==> config.mk <==
export PLATFORM = ihp-sg13g2
export DESIGN_NAME = dsm_dac_ctrl_flat
export DESIGN_NICKNAME = d
export VERILOG_FILES = /design/src/rtl/dsm_dac_ctrl_if.sv /design/src/rtl/dsm_dac_ctrl.sv /design/src/flat_wrapper.sv
export SDC_FILE = /design/constraint.sdc
export NUM_CORES = 1
export LEC_CHECK = 0
export BUFFER_PORTS_ARGS = -buffer_cell sg13g2_buf_2
export CAP_MARGIN = 0
export CORE_MARGIN = 20
export CORE_UTILIZATION = 53
export CTS_BUF_LIST = sg13g2_buf_2
export CTS_CLUSTER_SIZE = 5
export DETAILED_ROUTE_END_ITERATION = 12
export PLACE_DENSITY = 0.89
export SYNTH_ARGS = -nofsm -noshare
export SYNTH_HDL_FRONTEND = slang
export SYNTH_SLANG_ARGS = --single-unit
==> constraint.sdc <==
create_clock -name clk -period 1.46 [get_ports clk]
set_clock_uncertainty 0.2 [all_clocks]
set_input_delay 0.146 -clock clk [delete_from_list [all_inputs] [get_ports clk]]
set_output_delay 0.146 -clock clk [all_outputs]
set_load 0.02 [all_outputs]
==> src/rtl/dsm_dac_ctrl_if.sv <==
// Sample stream from the upstream source into dsm_dac_ctrl.
// valid/data flow source -> controller, ready flows back; a transfer
// happens on any posedge where valid and ready are both high.
interface dsm_dac_ctrl_if;
  logic              valid;
  logic signed [7:0] data;
  logic              ready;

  modport master (
    output valid,
    output data,
    input  ready
  );

  modport slave (
    input  valid,
    input  data,
    output ready
  );
endinterface

==> src/rtl/dsm_dac_ctrl.sv <==
// Sample scheduler and soft-mute sequencer placed in front of dsm_dac.
// Derives the enb oversampling strobe from clk, hands dsm_dac one new
// sample every OSR strobes, fills empty periods with silence, and on
// mute ramps the held sample to zero before stopping the strobe.
module dsm_dac_ctrl #(
  parameter int CLK_DIV   = 4,   // clk cycles per enb strobe (>=2)
  parameter int OSR       = 64,  // enb strobes per sample period (>=2)
  parameter int MUTE_STEP = 8    // magnitude decrement per period in MUTE (1..127)
) (
  input  logic              clk,
  input  logic              rst_n,
  input  logic              en,
  dsm_dac_ctrl_if.slave     s,
  output logic signed [7:0] dsm_in,
  output logic              enb,
  output logic              running,
  output logic [15:0]       underflow_cnt
);

  localparam int DIV_W = (CLK_DIV > 1) ? $clog2(CLK_DIV) : 1;
  localparam int OSR_W = (OSR > 1) ? $clog2(OSR) : 1;

  localparam logic [DIV_W-1:0]  DIV_LAST = DIV_W'(CLK_DIV - 1);
  localparam logic [DIV_W-1:0]  DIV_ONE  = DIV_W'(1);
  localparam logic [OSR_W-1:0]  OSR_LAST = OSR_W'(OSR - 1);
  localparam logic [OSR_W-1:0]  OSR_ONE  = OSR_W'(1);
  localparam logic signed [8:0] STEP9    = 9'(MUTE_STEP);

  typedef enum logic [1:0] {
    IDLE  = 2'd0,
    PRIME = 2'd1,
    RUN   = 2'd2,
    MUTE  = 2'd3
  } state_t;

  state_t            state_q, state_d;
  logic [DIV_W-1:0]  div_cnt_q, div_cnt_d;
  logic [OSR_W-1:0]  osr_cnt_q, osr_cnt_d;
  logic              enb_q, enb_d;
  logic signed [7:0] dsm_q, dsm_d;
  logic signed [7:0] buf_q, buf_d;
  logic              buf_full_q, buf_full_d;
  logic [15:0]       underflow_cnt_q, underflow_cnt_d;

  logic              s_ready;
  logic              hs;
  logic              boundary;
  logic              active;

  // Underflow counter sticks at all-ones instead of wrapping.
  function automatic logic [15:0] sat_inc(input logic [15:0] v);
    logic [15:0] r;
    if (v == 16'hFFFF) r = v;
    else               r = v + 16'd1;
    return r;
  endfunction

  // One mute step toward zero. Work in 9 bits so -128 plus the step and
  // the negated step never overflow; small magnitudes land exactly on 0.
  function automatic logic signed [7:0] mute_step(input logic signed [7:0] v);
    logic signed [8:0] w;
    logic signed [8:0] r;
    w = {v[7], v};
    if (w > 9'sd0) begin
      if (w <= STEP9) r = 9'sd0;
      else            r = w - STEP9;
    end else if (w < 9'sd0) begin
      if (w >= -STEP9) r = 9'sd0;
      else             r = w + STEP9;
    end else begin
      r = 9'sd0;
    end
    return r[7:0];
  endfunction

  // Ready depends only on registered state, never on valid.
  assign active   = (state_q == RUN) || (state_q == MUTE);
  assign s_ready  = ((state_q == PRIME) || (state_q == RUN)) && !buf_full_q;
  assign hs       = s.valid && s_ready;
  assign boundary = enb_q && (osr_cnt_q == OSR_LAST);

  assign s.ready       = s_ready;
  assign dsm_in        = dsm_q;
  assign enb           = enb_q;
  assign running       = active;
  assign underflow_cnt = underflow_cnt_q;

  // Next-state logic: prescaler, sample scheduling and the mute ramp.
  always_comb begin
    state_d         = state_q;
    div_cnt_d       = div_cnt_q;
    osr_cnt_d       = osr_cnt_q;
    enb_d           = 1'b0;
    dsm_d           = dsm_q;
    buf_d           = buf_q;
    buf_full_d      = buf_full_q;
    underflow_cnt_d = underflow_cnt_q;

    // The strobe follows the cycle in which the divider sits at its last
    // count; osr_cnt advances once per strobe.
    if (active) begin
      if (div_cnt_q == DIV_LAST) div_cnt_d = '0;
      else                       div_cnt_d = div_cnt_q + DIV_ONE;
      enb_d = (div_cnt_q == DIV_LAST);
      if (enb_q) begin
        if (osr_cnt_q == OSR_LAST) osr_cnt_d = '0;
        else                       osr_cnt_d = osr_cnt_q + OSR_ONE;
      end
    end

    case (state_q)
      IDLE: begin
        div_cnt_d  = '0;
        osr_cnt_d  = '0;
        dsm_d      = '0;
        buf_full_d = 1'b0;
        if (en) state_d = PRIME;
      end

      PRIME: begin
        div_cnt_d  = '0;
        osr_cnt_d  = '0;
        buf_full_d = 1'b0;
        // The priming sample goes straight to the output; the first strobe
        // carrying it comes CLK_DIV clocks later.
        if (hs) begin
          dsm_d   = s.data;
          state_d = RUN;
        end else if (!en) begin
          state_d = IDLE;
        end
      end

      RUN: begin
        if (hs) begin
          buf_d      = s.data;
          buf_full_d = 1'b1;
        end
        // A sample arriving in the boundary cycle itself is too late for
        // this period: the period is silent and the sample waits a period.
        if (boundary) begin
          if (buf_full_q) begin
            dsm_d      = buf_q;
            buf_full_d = 1'b0;
          end else begin
            dsm_d           = '0;
            underflow_cnt_d = sat_inc(underflow_cnt_q);
          end
        end
        if (!en) begin
          state_d    = MUTE;
          buf_full_d = 1'b0;
        end
      end

      MUTE: begin
        if (boundary) begin
          if (dsm_q == 8'sd0) begin
            state_d   = IDLE;
            enb_d     = 1'b0;
            div_cnt_d = '0;
            osr_cnt_d = '0;
          end else begin
            dsm_d = mute_step(dsm_q);
          end
        end
      end

      default: state_d = IDLE;
    endcase
  end

  // Control and output registers; reset wins in every state.
  always_ff @(posedge clk) begin
    if (!rst_n) begin
      state_q         <= IDLE;
      div_cnt_q       <= '0;
      osr_cnt_q       <= '0;
      enb_q           <= 1'b0;
      dsm_q           <= '0;
      buf_full_q      <= 1'b0;
      underflow_cnt_q <= '0;
    end else begin
      state_q         <= state_d;
      div_cnt_q       <= div_cnt_d;
      osr_cnt_q       <= osr_cnt_d;
      enb_q           <= enb_d;
      dsm_q           <= dsm_d;
      buf_full_q      <= buf_full_d;
      underflow_cnt_q <= underflow_cnt_d;
    end
  end

  // Buffer payload; its validity lives in buf_full_q, so no reset here.
  always_ff @(posedge clk) begin
    buf_q <= buf_d;
  end

endmodule

==> src/flat_wrapper.sv <==
// flat-port wrapper written by rule: the top's interface ports become plain ports
module dsm_dac_ctrl_flat 
#(
  parameter int CLK_DIV   = 4,                                     
  parameter int OSR       = 64,                                        
  parameter int MUTE_STEP = 8                                                      
)
  (clk, rst_n, en, dsm_in, enb, running, underflow_cnt, s_valid, s_data, s_ready);
  dsm_dac_ctrl_if s_i ();
  input  logic clk;
  input  logic rst_n;
  input  logic en;
  output logic signed [7:0] dsm_in;
  output logic enb;
  output logic running;
  output logic [15:0] underflow_cnt;
  input wire logic [$bits(s_i.valid)-1:0] s_valid;
  input wire logic [$bits(s_i.data)-1:0] s_data;
  output wire logic [$bits(s_i.ready)-1:0] s_ready;
  assign s_i.valid = s_valid;
  assign s_i.data = s_data;
  assign s_ready = s_i.ready;
  dsm_dac_ctrl #(.CLK_DIV(CLK_DIV), .OSR(OSR), .MUTE_STEP(MUTE_STEP)) u_core (.clk(clk), .rst_n(rst_n), .en(en), .s(s_i), .dsm_in(dsm_in), .enb(enb), .running(running), .underflow_cnt(underflow_cnt));
endmodule
==> out/summary.txt, run 1 <==
Congestion Overflow GR -> 0
Drt total wl -> 9.225 mm
Violated checks -> negative setup slack
Vias in the first global route -> 2314
Min-delay src -> u_core.div_cnt_q[1]
Initial antenna violation count -> 0
Ys flop type -> dfrbpq_1
Row cnt -> 23
Achievable frequency -> 0.6607 GHz
Core region area -> 7845 sq um
CP Cell Sequence -> nand3_1, buf_1, or2_1, a221oi_1, buf_1, nor2_1, nor3_2
Largest area contributor in the netlist -> dfrbpq_1
Most frequent CP cell -> buf_1
Via count -> 2398
Final hold viol count -> 0
Post-synthesis cell type count -> 34
Sink Count -> 44
Root Buffer -> buf_2
Slew margin rel. -> 91.85%
First-pass GRT wire length -> 14.15 mm
Area growth syn-to-layout -> 31.13%
Hold WS -> 0.1002 ns
Startpoint types -> register
Worst Path Required -> 1.39 ns
P_int -> 0.002032 W
Status -> finished with violations
Crit-path max FO -> 7
Static Leakage -> 171.2 nW
Endpoints failing setup -> 19
Post-synthesis average cell area -> 16.75 sq um
Post-synthesis sequential area ratio -> 49.32%
Top-area cell type share of the netlist area -> 49.32%
Global placer's final weighted congestion -> 0.5154
Port Buffer Count -> 38
VDD IR max -> 3.768 mV
Reg2Reg Depth -> 7
Slowest stage delay, CP -> 0.23 ns
Slew @ Worst Pin -> 0.2042 ns
HP Class -> register to register
Max-fanout violation count -> 0
H-tree depth -> 3
DR iter-0 viols -> 221
Critical path's top delay family -> simple AND/OR/NAND/NOR gates
Fillers -> 327
Minimum clock period -> 1.513 ns
Die W -> 130.8 microns
Slowest CP cell -> dfrbpq_1
Critical path type -> register to register
Reg2reg start -> u_core.osr_cnt_q[4]
Place WS -> -0.03267 ns
Share of cells above drive strength 1 -> 18.78%
DR pass1 iterations -> 4
Critical path arrival -> 1.44 ns
Top Ports -> 39
Worst Path Buf+Inv -> 2
Longest Clk Path Bufs -> 2
PD cells -> 434.2 nW/um^2
Final setup margin -> -0.05345 ns
Die height -> 130.8 microns
RSZ-0062 raised after global routing -> true
Syn. warnings -> 1
Post-DP HPWL -> 6.611 mm
Reg area -> 2159 sq um
FF-to-FF End -> u_core.dsm_in[7]
Die area -> 17110 sq um
R2R Setup Slk -> -0.05 ns
Worst Hold Path EP -> u_core.enb
Num CTS Buffers -> 9
CTS clk-pin slew, worst paths -> 0.07 ns
Leading cell types by count after synthesis -> 44 x dfrbpq_1, 21 x nor2_1, 20 x a21oi_1, 20 x o21ai_1, 16 x nand2_1
Gate power share -> 12.5%
Fin util -> 73.06%
Switching part of the total -> 18.33%
Tapcell count -> 0
Multi-input gate area -> 2074 sq um
Clock power share -> 15.8%
Layout Nets -> 420
Crit share post-route -> 103.7%
Sw Pwr -> 0.0004561 W
Initial core utilization -> 55.71%
Reg power frac -> 71.8%
Max-cap check violation count -> 0
Most frequent cell after synthesis -> dfrbpq_1
Largest net degree at the start of global routing -> 9
Element type at the critical path end -> register
Register bit total from synthesis -> 44
Clk Latency, worst-skew pair -> 0.25 ns
DRC -> 0
Final ANT Viol Nets -> 0
Routed WL per cell -> 22.50 microns
Hold path depth -> 2
Antenna diode count -> 0
Vias per Instance -> 5.849
CTS tree -> done
Max Slew Vio Count -> 0
Top cells by area, synth -> dfrbpq_1 49%, a21oi_1 4.2%, mux2_1 4.2%, o21ai_1 4.2%, nor2_1 3.5%
Gr usage total -> 7.214%
Mapped Area -> 4371 sq um
Post-Synthesis Cells -> 261
==> power groups by stage <==
stage          clock [W]  sequential [W]  combinational, W
2_1_floorplan          0         0.00181          0.000186
3_3_place_gp           0         0.00181          0.000257
3_5_place_dp           0         0.00182          0.000268
4_1_cts         0.000400         0.00178          0.000290
5_1_grt         0.000434         0.00179          0.000341
6_report        0.000392         0.00179          0.000310
==> sequential cells by signal, indices dropped and copies added (netlist names) <==
signal and count:
u_core.div_cnt_q 2, u_core.underflow_cnt 16, u_core.buf_full_q 1, u_core.dsm_in 8
u_core.enb 1, u_core.osr_cnt_q 6, u_core.buf_q 8, u_core.state_q 2
==> kinds of logic (layout without fill, tap and decap cells) <==
kind of cell | Yosys count | in the layout | share of synthesized area, %
simple gates | 113 | 113 | 25.07
buf+inv | 26 | 132 | 4.400
xor+xnor | 10 | 10 | 3.321
mux | 10 | 10 | 4.151
compound gates | 57 | 57 | 13.57
flops | 44 | 44 | 49.32
other cells | 1 | 44 | 0.1660
==> per-stage QoR <==
| stage | setup TNS, ns | instance area, sq um | std cells | power (W) |
|---|---|---|---|---|
| 3_5_place_dp | -0.2242 | 5229 | 371 | 0.002085 |
| 3_3_place_gp | 0 | 5222 | 370 | 0.002068 |
| 6_report | -0.3947 | 5732 | 410 | 0.002489 |
| 5_1_grt | -1.689 | 5732 | 410 | 0.002567 |
| 4_1_cts | 0 | 5567 | 401 | 0.002474 |
| 2_1_floorplan | -0.1382 | 4692 | 304 | 0.002001 |
==> cell type report <==
cell class              instances  share of cell area (%)
flip-flops and latches         44                   37.67
multi-input cells             190                   36.18
repair buffers                106                   17.54
tie cells                      44                   5.571
clock buffers                   9                   1.425
inverters                      13                   1.235
clock inverters                 4                  0.3799
==> layer usage <==
metal | track usage (%) | routed length [microns]
Metal2 | 20.68 | 5092
Metal3 | 9.595 | 3516
Metal5 | 0 | 15
Metal4 | 0.08228 | 599
==> worst max-delay path by stage <==
stage	from	endpoint	slack [ns]	depth (start not counted)
6_report	u_core.osr_cnt_q[4]	u_core.dsm_in[7]	-0.05	7
3_3_place_gp	u_core.osr_cnt_q[2]	u_core.dsm_in[0]	0.03	7
5_1_grt	u_core.osr_cnt_q[2]	u_core.dsm_in[3]	-0.15	8
4_1_cts	u_core.osr_cnt_q[0]	u_core.underflow_cnt[2]	0.002	8
3_5_place_dp	u_core.osr_cnt_q[0]	u_core.dsm_in[2]	-0.03	7
2_1_floorplan	u_core.enb	u_core.dsm_in[7]	-0.03	6
==> cell usage in the layout (no fill, tap or decap) <==
| cell type | n |
|---|---|
| nand2_1 | 16 |
| nor4_1 | 1 |
| a22oi_1 | 3 |
| nand2b_1 | 5 |
| buf_8 | 2 |
| nand4_1 | 6 |
| nor3_2 | 4 |
| nand3_1 | 12 |
| buf_1 | 45 |
| inv_1 | 17 |
| mux2_1 | 10 |
| a221oi_1 | 10 |
| and2_1 | 8 |
| nor2b_2 | 1 |
| xor2_1 | 5 |
| and4_2 | 1 |
| nor2_1 | 21 |
| nand2b_2 | 1 |
| a21o_1 | 3 |
| and3_1 | 6 |
| tiehi | 44 |
| a21oi_1 | 13 |
| or3_1 | 10 |
| nor3_1 | 1 |
| dlygate4sd3_1 | 11 |
| buf_4 | 3 |
| nand3b_1 | 2 |
| nor2b_1 | 11 |
| dfrbpq_1 | 42 |
| or2_1 | 2 |
| and4_1 | 2 |
| nor4_2 | 1 |
| a21oi_2 | 8 |
| buf_2 | 54 |
| xnor2_1 | 5 |
| o21ai_1 | 20 |
| or4_1 | 2 |
| dfrbpq_2 | 2 |
==> timing repair <==
action                     CTS  global route
pin swaps                    3             6
gates resized for setup      5            19
hold buffers                11             0
hold endpoints to repair    17             0
setup buffers                6             9
setup endpoints to repair   18            30
==> worst reg2reg max path, stage delays in order (launching register included) <==
cell and delay, ns:
dfrbpq_1 0.23, nand3_1 0.12, buf_1 0.11, or2_1 0.12, a221oi_1 0.21, buf_1 0.19, nor2_1 0.09, nor3_2 0.11
Note: power is estimated with default switching activity, not from simulation.
==> run 2, diff against run 1 <==
--- a/config.mk
+++ b/config.mk
@@ -7,12 +7,15 @@
 export LEC_CHECK = 0
 export BUFFER_PORTS_ARGS = -buffer_cell sg13g2_buf_2
 export CAP_MARGIN = 0
+export CELL_PAD_IN_SITES_DETAIL_PLACEMENT = 0
+export CELL_PAD_IN_SITES_GLOBAL_PLACEMENT = 2
 export CORE_MARGIN = 20
-export CORE_UTILIZATION = 53
+export CORE_UTILIZATION = 35
 export CTS_BUF_LIST = sg13g2_buf_2
 export CTS_CLUSTER_SIZE = 5
 export DETAILED_ROUTE_END_ITERATION = 12
-export PLACE_DENSITY = 0.89
+export PLACE_DENSITY = 0.88
+export RECOVER_POWER = 100
 export SYNTH_ARGS = -nofsm -noshare
 export SYNTH_HDL_FRONTEND = slang
 export SYNTH_SLANG_ARGS = --single-unit
==> out/summary.txt, run 2 (same netlist as run 1, synthesis figures left out) <==
RSZ-0062 raised after global routing -> true (unchanged)
Most frequent CP cell -> buf_2 (was buf_1)
DR pass1 iterations -> 4 (unchanged)
Max Slew Vio Count -> 0 (unchanged)
CTS Hold Bufs -> 10 (was 11)
Largest net degree at the start of global routing -> 9 (unchanged)
Gr usage total -> 4.927% (was 7.214%)
Port Buffer Count -> 38 (unchanged)
H-tree depth -> 3 (unchanged)
Post-DP HPWL -> 6.384 mm (was 6.611 mm)
Worst setup startpoint -> u_core.osr_cnt_q[0] (was u_core.osr_cnt_q[4])
Critical path arrival -> 1.38 ns (was 1.44 ns)
Element type at the critical path end -> register (unchanged)
Post-route cell area -> 5574 sq um (was 5732 sq um)
Hold WS -> -0.09041 ns (was 0.1002 ns)
Clk Latency, worst-skew pair -> 0.26 ns (was 0.25 ns)
DR iter-0 viols -> 114 (was 221)
Congestion Overflow GR -> 0 (unchanged)
Layout Nets -> 414 (was 420)
Share of cells above drive strength 1 -> 10.64% (was 18.78%)
Drt total wl -> 8.130 mm (was 9.225 mm)
CTS clk-pin slew, worst paths -> 0.07 ns (about the same)
Status -> finished with violations (unchanged)
Die area -> 23030 sq um (was 17110 sq um)
Max-fanout violation count -> 0 (unchanged)
Worst Path Required -> 1.40 ns (was 1.39 ns)
Global placer's final weighted congestion -> 0.5064 (was 0.5154)
Die height -> 151.8 microns (was 130.8 microns)
Minimum clock period -> 1.443 ns (was 1.513 ns)
PD cells -> 442.1 nW/um^2 (was 434.2 nW/um^2)
Die W -> 151.8 microns (was 130.8 microns)
Min-delay src -> rst_n (was u_core.div_cnt_q[1])
Commonest non-fill, non-tap cell in the layout -> buf_1 (was buf_2)
Crit-path max FO -> 7 (unchanged)
Num CTS Buffers -> 9 (unchanged)
Worst Path Buf+Inv -> 3 (was 2)
Final Total Pwr -> 0.002464 W (was 0.002489 W)
Slew margin rel. -> 92.02% (was 91.85%)
Sink Count -> 44 (unchanged)
Routed WL per cell -> 20.12 microns (was 22.50 microns)
Vias in the first global route -> 2256 (was 2314)
DP Area -> 5265 sq um (was 5229 sq um)
VDD IR max -> 3.616 mV (was 3.768 mV)
Crit share post-route -> 98.82% (was 103.7%)
Final hold viol count -> 4 (was 0)
Final ANT Viol Nets -> 0 (unchanged)
CTS tree -> done (unchanged)
DRC -> 0 (unchanged)
Antenna diode count -> 0 (unchanged)
Longest Clk Path Bufs -> 2 (unchanged)
Via count -> 2133 (was 2398)
CP Cell Sequence -> nand4_1, buf_2, or2_1, a221oi_1, buf_2, buf_8, o21ai_1, a21oi_1 (was nand3_1, buf_1, or2_1, a221oi_1, buf_1, nor2_1, nor3_2)
Startpoint types -> register (unchanged)
Max-cap check violation count -> 0 (unchanged)
Slew @ Worst Pin -> 0.2000 ns (was 0.2042 ns)
Setup_tns -> 0 ns (was -0.3947 ns)
Initial core utilization -> 37.08% (was 55.71%)
Critical path type -> register to register (unchanged)
Core region area -> 11790 sq um (was 7845 sq um)
Most frequent cells in the layout -> 69 x buf_1, 44 x tiehi, 42 x dfrbpq_1 (was 54 x buf_2, 45 x buf_1, 44 x tiehi)
Critical path's top delay family -> buffers and inverters (was simple AND/OR/NAND/NOR gates)
Reg2reg start -> u_core.osr_cnt_q[0] (was u_core.osr_cnt_q[4])
First-pass GRT wire length -> 13.00 mm (was 14.15 mm)
HP Class -> input port to register (was register to register)
Area growth syn-to-layout -> 27.52% (was 31.13%)
Violated checks -> negative hold slack (was negative setup slack)
Root Buffer -> buf_2 (unchanged)
Slowest stage delay, CP -> 0.20 ns (was 0.23 ns)
Achievable frequency -> 0.6931 GHz (was 0.6607 GHz)
Max FFs per register -> 16 (unchanged)
Vias per Instance -> 5.280 (was 5.849)
Endpoints failing setup -> 0 (was 19)
Row cnt -> 28 (was 23)
Slowest CP cell -> dfrbpq_2 (was dfrbpq_1)
Static Leakage -> 403.8 nW (was 171.2 nW)
Tapcell count -> 0 (unchanged)
Top Ports -> 39 (unchanged)
Initial antenna violation count -> 0 (unchanged)
==> run 2: worst paths after layout <==
path                          to  slack [ns]  cells past startpoint
max             u_core.dsm_in[5]        0.02                      8
min             u_core.dsm_in[3]       -0.09                      3
max reg2reg     u_core.dsm_in[5]        0.02                      8
min reg2reg  u_core.div_cnt_q[0]        0.09                      1
==> run 2: cell type report <==
| cell class | instances | area (sq um) |
|---|---|---|
| repair buffers | 100 | 874.5 |
| multi-input cells | 190 | 2047 |
| inverters | 13 | 70.76 |
| clock inverters | 4 | 21.77 |
| clock buffers | 9 | 81.65 |
| flip-flops and latches | 44 | 2159 |
| fillers | 740 | 6213 |
| tie cells | 44 | 319.3 |
==> run 2: metal layers <==
layer / vias to the layer above / routed length [microns] / track usage, %
Metal5: - / 0 / 0
Metal4: 0 / 73 / 0
Metal3: 17 / 3578 / 7.868
Metal2: 921 / 4478 / 12.38
Metal1: 1195 / - / -
==> run 2: worst register-to-register path, stage by stage (launching register included) <==
cell and delay [ns]:
dfrbpq_2 0.20, nand4_1 0.17, buf_2 0.13, or2_1 0.11
a221oi_1 0.13, buf_2 0.15, buf_8 0.10, o21ai_1 0.07
a21oi_1 0.07
==> run 2: what timing repair did <==
item	CTS	global route
endpoints found under the hold margin	17	4
endpoints found under the setup margin	9	23
pin swaps	4	10
setup buffers	3	4
gates resized for setup	1	13
==> run 2: report_power, final <==
| group | internal, W | switching, W |
|---|---|---|
| Sequential | 0.00175 | 0.0000315 |
| Combinational | 0.000152 | 0.000141 |
| Clock | 0.000130 | 0.000259 |
| Total | 0.00203 | 0.000432 |
==> run 2: metrics by stage <==
stage,worst slack (ns),utilization [%],std cells
floorplan,-0.03102,-,304
global placement,0.02994,44.67,374
detailed placement,0.001046,44.67,374
CTS,-0.002739,47.14,400
global route,-0.09133,47.29,404
finish,0.01729,47.29,404
==> run 3, diff against run 2 <==
--- a/config.mk
+++ b/config.mk
@@ -5,12 +5,12 @@
 export SDC_FILE = /design/constraint.sdc
 export NUM_CORES = 1
 export LEC_CHECK = 0
+export ABC_AREA = 1
 export BUFFER_PORTS_ARGS = -buffer_cell sg13g2_buf_2
 export CAP_MARGIN = 0
 export CELL_PAD_IN_SITES_DETAIL_PLACEMENT = 0
 export CELL_PAD_IN_SITES_GLOBAL_PLACEMENT = 2
-export CORE_MARGIN = 20
-export CORE_UTILIZATION = 35
+export CORE_UTILIZATION = 34
 export CTS_BUF_LIST = sg13g2_buf_2
 export CTS_CLUSTER_SIZE = 5
 export DETAILED_ROUTE_END_ITERATION = 12
==> out/summary.txt, run 3 <==
Status -> finished with violations (unchanged)
Violated checks -> negative setup slack (was negative hold slack)
Most frequent cell after synthesis -> dfrbpq_1 (unchanged)
Clk Latency, worst-skew pair -> 0.26 ns (about the same)
Longest Clk Path Bufs -> 2 (unchanged)
DRC -> 0 (unchanged)
Die W -> 147.5 microns (was 151.8 microns)
Share of cells above drive strength 1 -> 20.80% (was 10.64%)
CP Cell Sequence -> nand2_2, nor3_2, nand4_1, nor3_2, nand3_1, nor3_2, nand3_1, buf_2, buf_1, nand3_1, nand2_1, nor2_1 (was nand4_1, buf_2, or2_1, a221oi_1, buf_2, buf_8, o21ai_1, a21oi_1)
Vias per Instance -> 4.827 (was 5.280)
DR iter-0 viols -> 135 (was 114)
Commonest non-fill, non-tap cell in the layout -> buf_1 (unchanged)
Critical path's top delay family -> simple AND/OR/NAND/NOR gates (was buffers and inverters)
Post-DP HPWL -> 6.270 mm (was 6.384 mm)
Hold path depth -> 1 (was 3)
Die area -> 21740 sq um (was 23030 sq um)
Antenna diode count -> 0 (unchanged)
Top cells by area, synth -> dfrbpq_1 50%, nand2_1 6.6%, a21oi_1 6.1%, nor2_1 6.1%, inv_1 4.4% (was dfrbpq_1 49%, a21oi_1 4.2%, mux2_1 4.2%, o21ai_1 4.2%, nor2_1 3.5%)
PD cells -> 610.4 nW/um^2 (was 442.1 nW/um^2)
WL Metal4 -> 133 microns (was 73 microns)
First-pass GRT wire length -> 13.15 mm (was 13.00 mm)
Post-synthesis cell type count -> 25 (was 34)
Endpoints failing setup -> 25 (was 0)
Worst Hold Path EP -> u_core.div_cnt_q[0] (was u_core.dsm_in[3])
Metal2 GRT Util -> 13.38% (was 12.38%)
Critical path type -> register to register (unchanged)
R2R Setup Slk -> -0.19 ns (was 0.02 ns)
Top-area cell type share of the netlist area -> 50.13% (was 49.32%)
Port Buffer Count -> 38 (unchanged)
VDD IR max -> 17.59 mV (was 3.616 mV)
Mapped Area -> 4300 sq um (was 4371 sq um)
Max FFs per register -> 16 (unchanged)
Worst Path Buf+Inv -> 2 (was 3)
CTS clk-pin slew, worst paths -> 0.08 ns (was 0.07 ns)
Slew margin rel. -> 88.96% (was 92.02%)
Register bit total from synthesis -> 44 (unchanged)
Area growth syn-to-layout -> 35.32% (was 27.52%)
Most frequent cells in the layout -> 81 x buf_1, 44 x tiehi, 38 x dfrbpq_1 (was 69 x buf_1, 44 x tiehi, 42 x dfrbpq_1)
Syn. warnings -> 1 (unchanged)
Static Leakage -> 424.4 nW (was 403.8 nW)
Final ANT Viol Nets -> 0 (unchanged)
Core region area -> 12260 sq um (was 11790 sq um)
Crit share post-route -> 113.1% (was 98.82%)
Max-cap check violation count -> 0 (unchanged)
Drt total wl -> 8.145 mm (was 8.130 mm)
Post-synthesis sequential area ratio -> 50.13% (was 49.32%)
Max Slew Vio Count -> 0 (unchanged)
Fillers -> 771 (was 740)
Initial antenna violation count -> 0 (unchanged)
Metal4 GRT Util -> 0% (unchanged)
Largest net degree at the start of global routing -> 9 (unchanged)
Critical path arrival -> 1.59 ns (was 1.38 ns)
Final setup margin -> -0.1912 ns (was 0.01729 ns)
Post-synthesis average cell area -> 15.14 sq um (was 16.75 sq um)
Worst Path Required -> 1.40 ns (about the same)
Root Buffer -> buf_2 (unchanged)
Layout Nets -> 459 (was 414)
RSZ-0062 raised after global routing -> true (unchanged)
Congestion Overflow GR -> 0 (unchanged)
Initial core utilization -> 35.07% (was 37.08%)
Startpoint types -> register (unchanged)
Reg2reg start -> u_core.underflow_cnt[1] (was u_core.osr_cnt_q[0])
Element type at the critical path end -> register (unchanged)
FF-to-FF End -> u_core.underflow_cnt[4] (was u_core.dsm_in[5])
Routed WL per cell -> 18.02 microns (was 20.12 microns)
Global placer's final weighted congestion -> 0.4996 (was 0.5064)
Final hold viol count -> 0 (was 4)
Tapcell count -> 0 (unchanged)
Slew @ Worst Pin -> 0.2767 ns (was 0.2000 ns)
Post-Synthesis Cells -> 284 (was 261)
Reg2Reg Depth -> 12 (was 8)
Num CTS Buffers -> 9 (unchanged)
Largest area contributor in the netlist -> dfrbpq_1 (unchanged)
Die height -> 147.5 microns (was 151.8 microns)
Gr busiest metal -> Metal2 (unchanged)
Leading cell types by count after synthesis -> 44 x dfrbpq_1, 39 x nand2_1, 36 x nor2_1 (was 44 x dfrbpq_1, 21 x nor2_1, 20 x a21oi_1, 20 x o21ai_1, 16 x nand2_1)
Fin util -> 47.46% (was 47.29%)
Ys flop type -> dfrbpq_1 (unchanged)
Minimum clock period -> 1.651 ns (was 1.443 ns)
Min-delay src -> u_core.div_cnt_q[0] (was rst_n)
H-tree depth -> 3 (unchanged)
Max-fanout violation count -> 0 (unchanged)
Slowest CP cell -> dfrbpq_2 (unchanged)
DR pass1 iterations -> 4 (unchanged)
Gr usage total -> 5.254% (was 4.927%)
Crit-path max FO -> 6 (was 7)
HP Class -> register to register (was input port to register)
Row cnt -> 29 (was 28)
Vias in the first global route -> 2258 (was 2256)
Top Ports -> 39 (unchanged)
Hold WS -> 0.08847 ns (was -0.09041 ns)
Sink Count -> 44 (unchanged)
Achievable frequency -> 0.6056 GHz (was 0.6931 GHz)
Slowest stage delay, CP -> 0.21 ns (was 0.20 ns)
Routed Metal2 length -> 4.532 mm (was 4.478 mm)
CTS tree -> done (unchanged)
Via count -> 2182 (was 2133)
Metal3 Use GR -> 8.229% (was 7.868%)
WL Metal3 -> 3.479 mm (was 3.578 mm)
## run 3: stage by stage
| stage | TNS (ns) | worst slack [ns] | instance area (sq um) | power, W | instances |
|---|---|---|---|---|---|
| finish | -2.891 | -0.1912 | 5819 | 0.003552 | 452 |
| global route | -7.084 | -0.3448 | 5819 | 0.003764 | 452 |
| CTS | -2.438 | -0.1901 | 5717 | 0.003533 | 441 |
| detailed placement | -2.956 | -0.2222 | 5271 | 0.003065 | 405 |
| global placement | -1.576 | -0.1256 | 5271 | 0.003061 | 405 |
| floorplan | -2.000 | -0.1544 | 4670 | 0.002710 | 327 |
## run 3: repair_timing
item	CTS	global route
endpoints found under the setup margin	21	31
pin swaps	3	10
hold buffers	11	0
resized for setup	18	22
hold endpoints to repair	20	0
setup buffers	9	11
## run 3: kinds of logic after synthesis
| family | count (synthesis) | share of synthesized area, % |
|---|---|---|
| compound gates | 55 | 12.40 |
| other cells | 1 | 0.1688 |
| xor+xnor | 6 | 2.025 |
| flops | 44 | 50.13 |
| buf+inv | 46 | 8.059 |
| simple gates | 124 | 23.84 |
| mux | 8 | 3.376 |
## run 3: area by class of cell
type,instances,area [sq um],area share [%]
clock buffers,12,108.9,1.871
multi-input cells,193,1941,33.36
tie cells,44,319.3,5.488
clock inverters,4,21.77,0.3742
repair buffers,116,1025,17.62
flip-flops and latches,44,2166,37.23
inverters,39,235.9,4.054
## run 3: power breakdown
part	total, W	switching (W)	internal [W]
clock network	0.000437	0.000268	0.000169
logic	0.00104	0.000596	0.000441
registers	0.00208	0.000124	0.00195
total	0.00355	0.000989	0.00256
## run 3: worst max path at each step
| stage | start | endpoint | slack (ns) | cells past startpoint |
|---|---|---|---|---|
| final | u_core.underflow_cnt[1] | u_core.underflow_cnt[4] | -0.19 | 12 |
| after global routing | u_core.underflow_cnt[1] | u_core.underflow_cnt[4] | -0.34 | 12 |
| after CTS | u_core.underflow_cnt[0] | u_core.underflow_cnt[10] | -0.19 | 11 |
| after detailed placement | u_core.underflow_cnt[1] | u_core.underflow_cnt[0] | -0.22 | 12 |
| after global placement | u_core.underflow_cnt[1] | u_core.underflow_cnt[0] | -0.13 | 12 |
| after floorplan | u_core.underflow_cnt[1] | u_core.underflow_cnt[8] | -0.15 | 12 |
## run 3: per-layer routing
| metal | vias up | part of all wire, % |
|---|---|---|
| Metal1 | 1257 | - |
| Metal2 | 902 | 56 |
| Metal3 | 23 | 43 |
| Metal4 | 0 | 1.6 |
| Metal5 | - | 0 |
## run 3: worst reg2reg max path: stages (launching register included)
cell      delay, ns
dfrbpq_2       0.21
nand2_2        0.06
nor3_2         0.08
nand4_1        0.17
nor3_2         0.12
nand3_1        0.12
nor3_2         0.10
nand3_1        0.11
buf_2          0.13
buf_1          0.08
nand3_1        0.04
nand2_1        0.05
nor2_1         0.06
